[src/rtl/alu_result_display.sv]
// Captures an 8-bit ALU result plus carry and converts it to BCD, one bit per cycle.
// It then drives a 4-digit active-low 7-seg display. Define LEADING_ZERO_BLANK_EN to blank leading zeros.
module alu_result_display #(
    parameter int REFRESH_CNT_W = 16
) (
    input  logic       clk,
    input  logic       rst,
    input  logic [7:0] result_in,
    input  logic       carry_in,
    input  logic       load,
    output logic       busy,
    output logic       done,
    output logic [3:0] an,
    output logic [6:0] seg,
    output logic       dp
);

    typedef enum logic {IDLE, CONV} state_t;

    state_t      state_q, state_d;
    logic [7:0]  sr_q, sr_d;
    logic [11:0] bcd_q, bcd_d;
    logic [2:0]  it_q, it_d;
    logic        pcarry_q, pcarry_d;
    logic [3:0]  hund_q, hund_d, tens_q, tens_d, ones_q, ones_d;
    logic        dcarry_q, dcarry_d;
    logic        busy_q, busy_d, done_q, done_d;
    logic [REFRESH_CNT_W-1:0] cnt_q;

    logic [11:0] bcd_adj;
    logic [19:0] shifted;
    logic [1:0]  sel;
    logic        blank_h, blank_t;

    function automatic logic [3:0] add3(input logic [3:0] n);
        return (n >= 4'd5) ? n + 4'd3 : n;
    endfunction

    function automatic logic [6:0] dec7(input logic [3:0] d);
        case (d)
            4'd0:    dec7 = 7'b1000000;
            4'd1:    dec7 = 7'b1111001;
            4'd2:    dec7 = 7'b0100100;
            4'd3:    dec7 = 7'b0110000;
            4'd4:    dec7 = 7'b0011001;
            4'd5:    dec7 = 7'b0010010;
            4'd6:    dec7 = 7'b0000010;
            4'd7:    dec7 = 7'b1111000;
            4'd8:    dec7 = 7'b0000000;
            4'd9:    dec7 = 7'b0010000;
            default: dec7 = 7'b1111111;
        endcase
    endfunction

    // One double-dabble step: correct every nibble, then shift the whole chain.
    always_comb begin
        bcd_adj = {add3(bcd_q[11:8]), add3(bcd_q[7:4]), add3(bcd_q[3:0])};
        shifted = {bcd_adj, sr_q} << 1;
    end

    always_comb begin
        state_d  = state_q;
        sr_d     = sr_q;
        bcd_d    = bcd_q;
        it_d     = it_q;
        pcarry_d = pcarry_q;
        hund_d   = hund_q;
        tens_d   = tens_q;
        ones_d   = ones_q;
        dcarry_d = dcarry_q;
        busy_d   = busy_q;
        done_d   = 1'b0;
        case (state_q)
            IDLE: begin
                if (load) begin
                    sr_d     = result_in;
                    pcarry_d = carry_in;
                    bcd_d    = '0;
                    it_d     = '0;
                    busy_d   = 1'b1;
                    state_d  = CONV;
                end
            end
            CONV: begin
                bcd_d = shifted[19:8];
                sr_d  = shifted[7:0];
                it_d  = it_q + 3'd1;
                if (it_q == 3'd7) begin
                    hund_d   = shifted[19:16];
                    tens_d   = shifted[15:12];
                    ones_d   = shifted[11:8];
                    dcarry_d = pcarry_q;
                    done_d   = 1'b1;
                    busy_d   = 1'b0;
                    state_d  = IDLE;
                end
            end
            default: state_d = IDLE;
        endcase
    end

    always_ff @(posedge clk or posedge rst) begin
        if (rst) begin
            state_q  <= IDLE;
            sr_q     <= '0;
            bcd_q    <= '0;
            it_q     <= '0;
            pcarry_q <= 1'b0;
            hund_q   <= '0;
            tens_q   <= '0;
            ones_q   <= '0;
            dcarry_q <= 1'b0;
            busy_q   <= 1'b0;
            done_q   <= 1'b0;
            cnt_q    <= '0;
        end else begin
            state_q  <= state_d;
            sr_q     <= sr_d;
            bcd_q    <= bcd_d;
            it_q     <= it_d;
            pcarry_q <= pcarry_d;
            hund_q   <= hund_d;
            tens_q   <= tens_d;
            ones_q   <= ones_d;
            dcarry_q <= dcarry_d;
            busy_q   <= busy_d;
            done_q   <= done_d;
            cnt_q    <= cnt_q + {{(REFRESH_CNT_W-1){1'b0}}, 1'b1};
        end
    end

`ifdef LEADING_ZERO_BLANK_EN
    assign blank_h = (hund_q == 4'd0);
    assign blank_t = blank_h && (tens_q == 4'd0);
`else
    assign blank_h = 1'b0;
    assign blank_t = 1'b0;
`endif

    assign sel = cnt_q[REFRESH_CNT_W-1 -: 2];

    always_comb begin
        seg = 7'b1111111;
        case (sel)
            2'd0: seg = dec7(ones_q);
            2'd1: seg = blank_t ? 7'b1111111 : dec7(tens_q);
            2'd2: seg = blank_h ? 7'b1111111 : dec7(hund_q);
            2'd3: seg = dcarry_q ? 7'b1000110 : 7'b1111111;
            default: seg = 7'b1111111;
        endcase
    end

    assign an   = ~(4'b0001 << sel);
    assign dp   = 1'b1;
    assign busy = busy_q;
    assign done = done_q;

endmodule
[config.mk]
export PLATFORM = asap7
export DESIGN_NAME = alu_result_display
export DESIGN_NICKNAME = d
export VERILOG_FILES = /design/src/rtl/alu_result_display.sv
export SDC_FILE = /design/constraint.sdc
export NUM_CORES = 1
export LEC_CHECK = 0
export ABC_AREA = 1
export BUFFER_PORTS_ARGS = -buffer_cell BUFx2_ASAP7_75t_R
export CELL_PAD_IN_SITES_DETAIL_PLACEMENT = 0
export CELL_PAD_IN_SITES_GLOBAL_PLACEMENT = 1
export CORE_UTILIZATION = 46
export CORNER = BC
export CTS_BUF_LIST = BUFx8_ASAP7_75t_R
export DETAILED_ROUTE_END_ITERATION = 8
export PLACE_DENSITY_LB_ADDON = 0.2
export SLEW_MARGIN = 25
export SYNTH_ARGS = -nofsm -noshare
export SYNTH_HDL_FRONTEND = slang
export SYNTH_SLANG_ARGS = --single-unit
[constraint.sdc]
# times in ps, capacitances in fF
create_clock -name clk -period 150 [get_ports clk]
set_clock_uncertainty 5 [all_clocks]
set_input_delay 15 -clock clk [delete_from_list [all_inputs] [get_ports clk]]
set_output_delay 15 -clock clk [all_outputs]
set_load 5 [all_outputs]
==> results of run 1 <==
-- report_power, final --
part / total, uW / switching (uW) / internal, uW / leakage [uW]
combinational: 2360 / 1170 / 1190 / 0.0348
clock: 367 / 180 / 187 / 0.000995
sequential: 899 / 141 / 757 / 0.00622
total: 3630 / 1500 / 2130 / 0.0420
-- sequential cells by signal (all words and copies together) (netlist names), 3 cells and up --
signal and count:
bcd_q 12, cnt_q 16, hund_q 4, it_q 3
ones_q 4, sr_q 8, tens_q 4
-- metal layers --
metal  global-route usage, %  vias up
M7                         0        -
M6                         0        0
M5                      1.59        0
M4                      2.13        8
M3                      14.8       77
M2                      16.5     1870
M1                         -     1426
-- logic make-up (layout without fill, tap and decap cells) --
family / after synthesis / after routing / share of synthesized area (%)
simple gates: 112 / 112 / 21.7
compound gates: 97 / 97 / 21.9
buf+inv: 66 / 199 / 7.02
flops: 56 / 56 / 43.7
xor+xnor: 17 / 17 / 5.61
other cells: 1 / 57 / 0.0900
-- how the worst max path moves through the flow --
stage / endpoint / slack, ps / cells after the start
floorplan: cnt_q[12] / -19 / 6
global placement: seg[5] / -23 / 7
detailed placement: seg[5] / -25 / 7
CTS: seg[6] / -61 / 7
global route: seg[5] / -67 / 7
finish: seg[5] / -60 / 7
-- stage by stage --
step	util (%)	instances	setup slack [ps]
floorplan	-	405	-19.3
global placement	60.6	567	-23.4
detailed placement	60.6	567	-25.2
CTS	65.5	605	-60.6
global route	66.9	612	-66.9
finish	66.9	612	-60.1
-- area by class of cell --
type                       count  share of cell area, %
multi-input combinational    226                   37.2
tie                           57                   3.66
tap                           74                   3.17
sequential                    56                   31.1
inverter                      57                   4.08
timing repair buffer         134                   19.0
clock inverter                 2                  0.192
clock buffer                   6                   1.54
-- worst max-delay path: cells and delay by family, from the launching register on --
kind,cells,cell delay (ps)
compound gates,1,18
buf+inv,1,14
flops,1,54
simple gates,5,66
-- placed cells by master, fill, tap and decap left out, types with 7 or more instances in the layout --
cell type and count:
BUFx3_ASAP7_75t_R 79, TIEHIx1_ASAP7_75t_R 57, DFFASRHQNx1_ASAP7_75t_R 56, INVx1_ASAP7_75t_R 46
NOR2x1_ASAP7_75t_R 36, AO21x1_ASAP7_75t_R 29, BUFx6f_ASAP7_75t_R 28, BUFx2_ASAP7_75t_R 27
NAND2x1_ASAP7_75t_R 24, OAI21x1_ASAP7_75t_R 22, AOI21x1_ASAP7_75t_R 15, XOR2x2_ASAP7_75t_R 14
OA21x2_ASAP7_75t_R 11, AND2x2_ASAP7_75t_R 11, NOR2x2_ASAP7_75t_R 10, AO22x1_ASAP7_75t_R 10
AND2x4_ASAP7_75t_R 9, NAND2x2_ASAP7_75t_R 9, INVx2_ASAP7_75t_R 7, OAI22x1_ASAP7_75t_R 7
-- timing repair --
action | in CTS | in global routing
cloned | 1 | 0
hold endpoints to repair | 58 | 0
pin swaps | 30 | 14
resized for setup | 44 | 17
setup buffers | 17 | 8
hold buffers | 14 | 0
setup endpoints to repair | 42 | 45
==> flow_summary.json, run 1 <==
{
  "status": "finished with violations",
  "failed_checks": "negative hold slack, negative setup slack",
  "floorplan.initialDensity_pct": 47.7,
  "total_cell_area_at_the_placement_stage_um2": 61.8,
  "die-area_um2": 151,
  "stdcell_area_um2": 68.2,
  "critical-path-slowest-cell": "DFFASRHQNx1_ASAP7_75t_R",
  "n_antenna_cell": 0,
  "clock_tree.htree_level_count": 2,
  "placementRows": 37,
  "ys_ff_latch": 56,
  "worst_pin_slew_ps": 138,
  "syn_area_per_cell_um2": 0.139,
  "hold_path.class": "in2async",
  "gpl.final_weighted_congestion": 0.547,
  "nFillCells": 528,
  "cts.reportedPaths.clkPinSlew_ps": 15,
  "post_drt_wl_per_cell_um": 1.34,
  "grt_remaining_overflow": 0,
  "clock_latency_ps": 38,
  "p_per_area_nw_per_um2": 53200,
  "worstRegToRegCells": 6,
  "cts_inserted_buffers": 5,
  "m4_wirelength_um": 48,
  "finalNetCount": 549,
  "grt_start_max_net_pins": 57,
  "critical_path_arrival_ps": 190,
  "timing.setup.tns_ps": -629,
  "worst_setup_path_end_kind": "output port",
  "ant_nets": 0,
  "synth.lib_cells_used.distinct": 31,
  "maxUsedRoutingLayer": "M5",
  "areaGrowthSynthToFinish_pct": 40.3,
  "numClockSinks": 56,
  "synth_area_leaders": "DFFASRHQNx1_ASAP7_75t_R (44%), NOR2x1_ASAP7_75t_R (7.7%), NAND2x1_ASAP7_75t_R (5.6%)",
  "final_hold_viol_count": 5,
  "worst-r2r-setup-slack_ps": -15,
  "period_share_pct": 140,
  "timing.rr.start": "cnt_q[0]",
  "max_slew_margin_pct": 56.8,
  "vdd_ir_drop_max_mv": 25.4,
  "die_width_um": 12.3,
  "worst_setup_path_startpoint": "ones_q[1]",
  "yosys.area.top_type": "DFFASRHQNx1_ASAP7_75t_R",
  "final_period_minus_worst_setup_slack_ps": 210,
  "m3WireLength_um": 425,
  "ys_top_cells_by_count": "DFFASRHQNx1_ASAP7_75t_R (56), INVx1_ASAP7_75t_R (52), NOR2x1_ASAP7_75t_R (43)",
  "synth_flop_cell": "DFFASRHQNx1_ASAP7_75t_R",
  "grt_setup_unrepaired": "yes",
  "crit_path_max_fanout": 5,
  "layout-drive-gt1-share_pct": 42.0,
  "reg2reg_to": "cnt_q[12]",
  "setup_slack_ps": -60.1,
  "grt_pass1_vias": 3294,
  "grt_usage_pct": 7.17,
  "die_height_um": 12.3,
  "detail_route.wirelength_um": 821,
  "seq_area_um2": 21.2,
  "detail_route.wirelength.m2_um": 335,
  "drt_first_pass_iters": 4,
  "crit_chain": "NOR2x1 > NOR2x1 > NOR2x1 > OA21x2 > NOR2x1 > NAND2x2 > BUFx6f",
  "first_pass_grt_wire_length_um": 1450,
  "synth.cell_area_um2": 48.6,
  "io_buffer_count": 24,
  "path_common_cell": "NOR2x1_ASAP7_75t_R",
  "vias": 3381,
  "drt_iter0_drc": 42,
  "critical_path.max_stage_delay_ps": 54,
  "leakage_uw": 0.0420,
  "detail_route.drc_violations": 0,
  "synth.yosys.warnings": 1,
  "cts-root-to-sink-buffers": 2,
  "data_required_time_of_the_worst_path_ps": 130,
  "fin_worst_hold_slack_ps": -6.25,
  "finalSetupViolations": 31,
  "floorplan.io_pins": 26,
  "tot_pwr_uw": 3630,
  "synth_largest_type_area_fraction_pct": 43.7,
  "cts_root_buf": "BUFx8_ASAP7_75t_R",
  "drv_slew": 0,
  "achievable-frequency_mhz": 4760,
  "synth.yosys.seq_area_share_pct": 43.7,
  "cts_tree": "built",
  "post_drt_via_cell_ratio": 5.52,
  "netlist_instances": 349,
  "fp.coreArea_um2": 102,
  "maxCapViolations": 0,
  "crit_path_start_kind": "register",
  "place.detailed.hpwl_um": 622,
  "multi_input_area_um2": 25.4,
  "timing_worst_setup_path_type": "reg2out",
  "async_reset_ff_share_pct": 100,
  "post-synth-top-count-cell": "DFFASRHQNx1_ASAP7_75t_R"
}
Note: power is estimated with default switching activity, not from simulation.
==> inputs of run 2 (changes only) <==
--- a/config.mk
+++ b/config.mk
@@ -9,7 +9,7 @@
 export BUFFER_PORTS_ARGS = -buffer_cell BUFx2_ASAP7_75t_R
 export CELL_PAD_IN_SITES_DETAIL_PLACEMENT = 0
 export CELL_PAD_IN_SITES_GLOBAL_PLACEMENT = 1
-export CORE_UTILIZATION = 46
+export CORE_UTILIZATION = 40
 export CORNER = BC
 export CTS_BUF_LIST = BUFx8_ASAP7_75t_R
 export DETAILED_ROUTE_END_ITERATION = 8
==> run 2 against run 1 <==
First-iteration DRC count up 76%. The run ends with negative setup slack unresolved. Largest power group unchanged. Critical path type unchanged. Clock power rose by 7.6%. Sequential power about the same.
==> flow_summary.json, run 2 (synthesis results as in run 1) <==
{
  "status": "finished with violations",
  "failed_checks": "negative setup slack",
  "detail_route.drc_violations": 0,
  "m3WireLength_um": 416,
  "net-switching-power_uw": 1510,
  "finalNetCount": 542,
  "first_pass_grt_wire_length_um": 1430,
  "clock_latency_ps": 39,
  "areaGrowthSynthToFinish_pct": 39.5,
  "final_period_minus_worst_setup_slack_ps": 209,
  "drv_slew": 0,
  "worst_setup_path_end_kind": "output port",
  "power.share.combinational_pct": 65.0,
  "period_share_pct": 140,
  "final_hold_viol_count": 0,
  "drt_first_pass_iters": 3,
  "clock_tree.htree_level_count": 2,
  "flip_flop_count_of_the_largest_register_after_layout": 16,
  "crit_chain": "BUFx3 > AOI21x1 > NAND2x1 > NAND2x1 > AOI21x1 > NOR2x1 > NAND2x1 > BUFx3",
  "gpl.final_weighted_congestion": 0.532,
  "pwr-share-clk_pct": 10.7,
  "detail_route.wirelength_um": 814,
  "layout-drive-gt1-share_pct": 41.4,
  "drt_iter0_drc": 74,
  "grt_usage_pct": 6.42,
  "critical-path-slowest-cell": "DFFASRHQNx1_ASAP7_75t_R",
  "achievable-frequency_mhz": 4780,
  "fp.coreArea_um2": 118,
  "grt_start_max_net_pins": 57,
  "post_drt_via_cell_ratio": 5.47,
  "placementRows": 40,
  "cts.reportedPaths.clkPinSlew_ps": 17,
  "leakage_uw": 0.0411,
  "grt_setup_unrepaired": "yes",
  "largestRegisters": "cnt_q x16, bcd_q x12, sr_q x8",
  "post_drt_wl_per_cell_um": 1.33,
  "place.detailed.hpwl_um": 610,
  "p_per_area_nw_per_um2": 54500,
  "floorplan.io_pins": 26,
  "path_common_cell": "NAND2x1_ASAP7_75t_R",
  "die_width_um": 13.0,
  "crit_path_max_fanout": 5,
  "grt_remaining_overflow": 0,
  "data_required_time_of_the_worst_path_ps": 130,
  "tot_pwr_uw": 3700,
  "ant_nets": 0,
  "crit_path_start_kind": "register",
  "vdd_ir_drop_max_mv": 26.4,
  "maxCapViolations": 0,
  "m4_wirelength_um": 42,
  "stdcell_area_um2": 67.8,
  "n_antenna_cell": 0,
  "cts_tree": "built",
  "numClockSinks": 56,
  "layout.cells.most_common": "BUFx3_ASAP7_75t_R",
  "io_buffer_count": 24,
  "seqPwrFrac_pct": 24.3,
  "seq_area_um2": 21.2,
  "total_cell_area_at_the_placement_stage_um2": 61.8,
  "multi_input_area_um2": 25.5,
  "nFillCells": 650,
  "power.internal_uw": 2190,
  "floorplan.initialDensity_pct": 41.1,
  "grt_pass1_vias": 3238,
  "worst_pin_slew_ps": 77.3,
  "most-common-layout-cells": "BUFx3_ASAP7_75t_R (72), TIEHIx1_ASAP7_75t_R (57), DFFASRHQNx1_ASAP7_75t_R (56)",
  "max_slew_margin_pct": 75.8,
  "critical_path.max_stage_delay_ps": 56,
  "detail_route.wirelength.m2_um": 345,
  "die-area_um2": 170,
  "cts-root-to-sink-buffers": 2,
  "vias": 3341,
  "hold_path.class": "in2reg",
  "cts_inserted_buffers": 5,
  "timing_worst_setup_path_type": "reg2out",
  "cts_root_buf": "BUFx8_ASAP7_75t_R",
  "power.switching_fraction_pct": 40.8,
  "registers.top_by_ff_count": "cnt_q",
  "setup_slack_ps": -59.3,
  "die_height_um": 13.0,
  "critical_path_arrival_ps": 189,
  "finalSetupViolations": 29
}
run 2: cell count changes in the layout (fill, tap and decap cells not counted), sizes merged:
cell,delta
BUF,-7
INV,-1
AND2,+1
run 2: final cells by class:
| cell class | instances | share of cell area [%] |
|---|---|---|
| clock buffers | 7 | 1.81 |
| clock inverters | 1 | 0.108 |
| inverters | 57 | 4.13 |
| multi-input cells | 227 | 37.6 |
| flip-flops and latches | 56 | 31.3 |
| well taps | 80 | 3.44 |
| tie cells | 57 | 3.68 |
| repair buffers | 126 | 17.9 |
run 2: stage by stage:
stage	instances	setup TNS [ps]	utilization (%)	setup WS (ps)	hold WS, ps
3_5_place_dp	571	-297	52.2	-23.6	25.1
5_1_grt	611	-821	57.3	-67.6	4.15
6_report	611	-626	57.3	-59.3	4.76
4_1_cts	604	-618	56.3	-60.2	1.28
3_3_place_gp	571	-263	52.2	-22.4	24.8
2_1_floorplan	405	-277	-	-19.3	12.9
run 2: timing repair:
| action | 4_1_cts | 5_1_grt |
|---|---|---|
| endpoints found under the hold margin | 51 | 0 |
| hold buffers | 13 | 0 |
| setup buffers | 12 | 7 |
| endpoints found under the setup margin | 43 | 49 |
| gates cloned | 2 | 1 |
| pin swaps | 34 | 10 |
| gates resized for setup | 49 | 18 |
run 2: per-layer routing:
metal	global-route usage [%]	share of wire (%)	vias up
M1	-	-	1414
M2	15.0	42	1830
M3	13.2	51	90
M4	1.72	5.2	7
M5	1.41	1.1	0
M6	0	0	0
M7	0	0	-
run 2: worst paths after layout:
check	slack, ps	depth (start not counted)	startpoint	end
setup / recovery	-59	8	hund_q[1]	seg[3]
hold / removal	5	4	result_in[5]	sr_q[5]
setup reg to reg	-17	6	cnt_q[1]	cnt_q[12]
hold reg to reg	35	1	bcd_q[7]	bcd_q[7]
max in group asynchronous	110	4	rst	done
min in group asynchronous	5	4	rst	cnt_q[1]
run 2: worst max-delay path: cells and delay by family, from the launching register on:
kind | cells | cell delay, ps
and+or+nand+nor | 4 | 40
buffers and inverters | 2 | 37
DFF | 1 | 56
AOI/OAI and AO/OA | 2 | 18
run 2: power groups by stage:
| stage | logic, uW | clock network, uW | registers (uW) |
|---|---|---|---|
| after floorplan | 1630 | 0 | 954 |
| after global placement | 2140 | 0 | 908 |
| after detailed placement | 2150 | 0 | 911 |
| after CTS | 2350 | 404 | 899 |
| after global routing | 2510 | 418 | 912 |
| final | 2400 | 395 | 899 |
==> inputs of run 3 (changes only) <==
--- a/config.mk
+++ b/config.mk
@@ -14,6 +14,7 @@
 export CTS_BUF_LIST = BUFx8_ASAP7_75t_R
 export DETAILED_ROUTE_END_ITERATION = 8
 export PLACE_DENSITY_LB_ADDON = 0.2
+export SKIP_LAST_GASP = 1
 export SLEW_MARGIN = 25
 export SYNTH_ARGS = -nofsm -noshare
 export SYNTH_HDL_FRONTEND = slang
==> run 3 against run 2 <==
Highest routed layer unchanged. Total power is 0.32% lower. Maximum frequency is essentially flat. Clock power barely moved. Register-to-register slack is essentially flat. The flow still finishes with violations (negative setup slack). Largest cell class unchanged. Combinational power hardly changed. Flip-flop and latch count stayed put. Wire length up 0.12%. Non-clock buffer count stayed put.
==> flow_summary.json, run 3 (synthesis results as in run 1) <==
{
  "floorplan.initialDensity_pct": 41.1,
  "drv_slew": 0,
  "critical-path-slowest-cell": "DFFASRHQNx1_ASAP7_75t_R",
  "crit_path_start_kind": "register",
  "vdd_ir_drop_max_mv": 24.7,
  "worst_setup_path_end_kind": "output port",
  "timing.rr.start": "cnt_q[1]",
  "grt_setup_unrepaired": "yes",
  "critical_path.max_stage_delay_ps": 56,
  "global_route.peak_usage_layer": "M2",
  "post_drt_via_cell_ratio": 5.48,
  "detail_route.wirelength_um": 815,
  "vias": 3351,
  "floorplan.io_pins": 26,
  "crit_path_max_fanout": 5,
  "hold_path.class": "in2reg",
  "cts.reportedPaths.clkPinSlew_ps": 17,
  "die_height_um": 13.0,
  "nFillCells": 651,
  "drt_first_pass_iters": 3,
  "finalNetCount": 542,
  "flip_flop_count_of_the_largest_register_after_layout": 16,
  "failed_checks": "negative setup slack",
  "numClockSinks": 56,
  "grt_use_m4_pct": 1.72,
  "fin_worst_hold_slack_ps": 4.75,
  "setup_slack_ps": -59.4,
  "gpl.final_weighted_congestion": 0.532,
  "worst_pin_slew_ps": 77.2,
  "io_buffer_count": 24,
  "p_per_area_nw_per_um2": 54400,
  "max_slew_margin_pct": 75.9,
  "cts_inserted_buffers": 5,
  "net-switching-power_uw": 1510,
  "timing_worst_setup_path_type": "reg2out",
  "cts_tree": "built",
  "power.internal_uw": 2180,
  "detail_route.drc_violations": 0,
  "multi_input_area_um2": 25.5,
  "most-common-layout-cells": "BUFx3_ASAP7_75t_R (74), TIEHIx1_ASAP7_75t_R (57), DFFASRHQNx1_ASAP7_75t_R (56)",
  "final_period_minus_worst_setup_slack_ps": 209,
  "placementRows": 40,
  "grt_usage_pct": 6.42,
  "worstRegToRegCells": 6,
  "clock_latency_ps": 39,
  "fp.coreArea_um2": 118,
  "largestRegisters": "cnt_q x16, bcd_q x12, sr_q x8",
  "critical_path.top_delay_family": "flip-flops",
  "ant_nets": 0,
  "cts-root-to-sink-buffers": 2,
  "data_required_time_of_the_worst_path_ps": 130,
  "grt_start_max_net_pins": 57,
  "min_delay_worst_endpoint": "sr_q[5]",
  "period_share_pct": 140,
  "pwr-share-clk_pct": 10.8,
  "path_common_cell": "NAND2x1_ASAP7_75t_R",
  "clock_tree.htree_level_count": 2,
  "hp-start": "result_in[5]",
  "grtUsagem3_pct": 13.2,
  "layout.cells.most_common": "BUFx3_ASAP7_75t_R",
  "cts_root_buf": "BUFx8_ASAP7_75t_R",
  "n_antenna_cell": 0,
  "first_pass_grt_wire_length_um": 1430,
  "power.switching_fraction_pct": 40.9,
  "reg2reg_to": "cnt_q[12]",
  "crit_chain": "BUFx3 > AOI21x1 > NAND2x1 > NAND2x1 > AOI21x1 > NOR2x1 > NAND2x1 > BUFx3",
  "power.share.combinational_pct": 64.9,
  "status": "finished with violations",
  "registers.top_by_ff_count": "cnt_q",
  "final_hold_viol_count": 0,
  "grt_pass1_vias": 3236,
  "maxCapViolations": 0,
  "worst-r2r-setup-slack_ps": -17,
  "die-area_um2": 170,
  "min_path_cells": 4,
  "critical_path_arrival_ps": 189,
  "place.detailed.hpwl_um": 610,
  "die_width_um": 13.0,
  "gr-usage-m2_pct": 15.0,
  "post_drt_wl_per_cell_um": 1.33,
  "areaGrowthSynthToFinish_pct": 39.2,
  "achievable-frequency_mhz": 4770,
  "finalSetupViolations": 30,
  "leakage_uw": 0.0408,
  "drt_iter0_drc": 80,
  "grt_remaining_overflow": 0,
  "seq_area_um2": 21.2,
  "layout-drive-gt1-share_pct": 41.4,
  "placement.setup.worst_slack_ps": -23.6,
  "seqPwrFrac_pct": 24.4,
  "critPathBufInv": 2
}
## run 3: cell types whose count changed in the layout (fill, tap and decap cells not counted)
cell,delta
BUFx6f_ASAP7_75t_R,-2
INVx2_ASAP7_75t_R,+1
BUFx3_ASAP7_75t_R,+2
INVx3_ASAP7_75t_R,-1
## run 3: power by group through the flow
| stage | clock network [uW] | logic [uW] | registers, uW |
|---|---|---|---|
| after CTS | 404 | 2330 | 899 |
| after detailed placement | 0 | 2150 | 911 |
| after floorplan | 0 | 1630 | 954 |
| after global routing | 418 | 2500 | 912 |
| after global placement | 0 | 2140 | 908 |
| final | 396 | 2390 | 899 |
## run 3: timing repair
| item | 4_1_cts | 5_1_grt |
|---|---|---|
| cloned | 2 | 1 |
| pin swaps | 33 | 13 |
| setup endpoints to repair | 43 | 56 |
| hold buffers | 13 | 0 |
| gates resized for setup | 41 | 21 |
| setup buffers | 12 | 7 |
| hold endpoints to repair | 51 | 0 |
## run 3: cell type report
class	instances	area share [%]
multi-input cells	227	37.7
repair buffers	126	17.8
tie cells	57	3.68
inverters	57	4.12
well taps	80	3.45
clock buffers	7	1.81
clock inverters	1	0.108
flip-flops and latches	56	31.4
## run 3: tightest hold or removal path: stages
cell and delay [ps]:
BUFx2_ASAP7_75t_R 10, BUFx2_ASAP7_75t_R 12, AO22x1_ASAP7_75t_R 13, AO21x1_ASAP7_75t_R 12
## run 3: worst max path at each step
stage	startpoint	to	slack, ps	depth (start not counted)
after CTS	ones_q[1]	seg[5]	-60	7
after global routing	hund_q[1]	seg[3]	-68	8
after global placement	ones_q[1]	seg[5]	-22	7
after floorplan	cnt_q[0]	cnt_q[12]	-19	6
after detailed placement	ones_q[1]	seg[5]	-24	7
final	hund_q[1]	seg[3]	-59	8
## run 3: stage by stage
step                power (uW)  setup TNS, ps  util (%)  std cells  cell area (um2)
global placement          3050           -263      52.2        571             61.8
floorplan                 2580           -277         -        405             52.1
CTS                       3630           -638      56.1        604             66.4
detailed placement        3060           -297      52.2        571             61.8
finish                    3680           -629      57.2        611             67.7
global route              3830           -824      57.2        611             67.7
## run 3: layer usage
metal | vias to the layer above | wire length [um] | part of all wire (%)
M1 | 1414 | - | -
M2 | 1842 | 347 | 43
M3 | 88 | 416 | 51
M4 | 7 | 42 | 5.2
M5 | 0 | 9 | 1.1
M6 | 0 | 0 | 0
M7 | - | 0 | 0
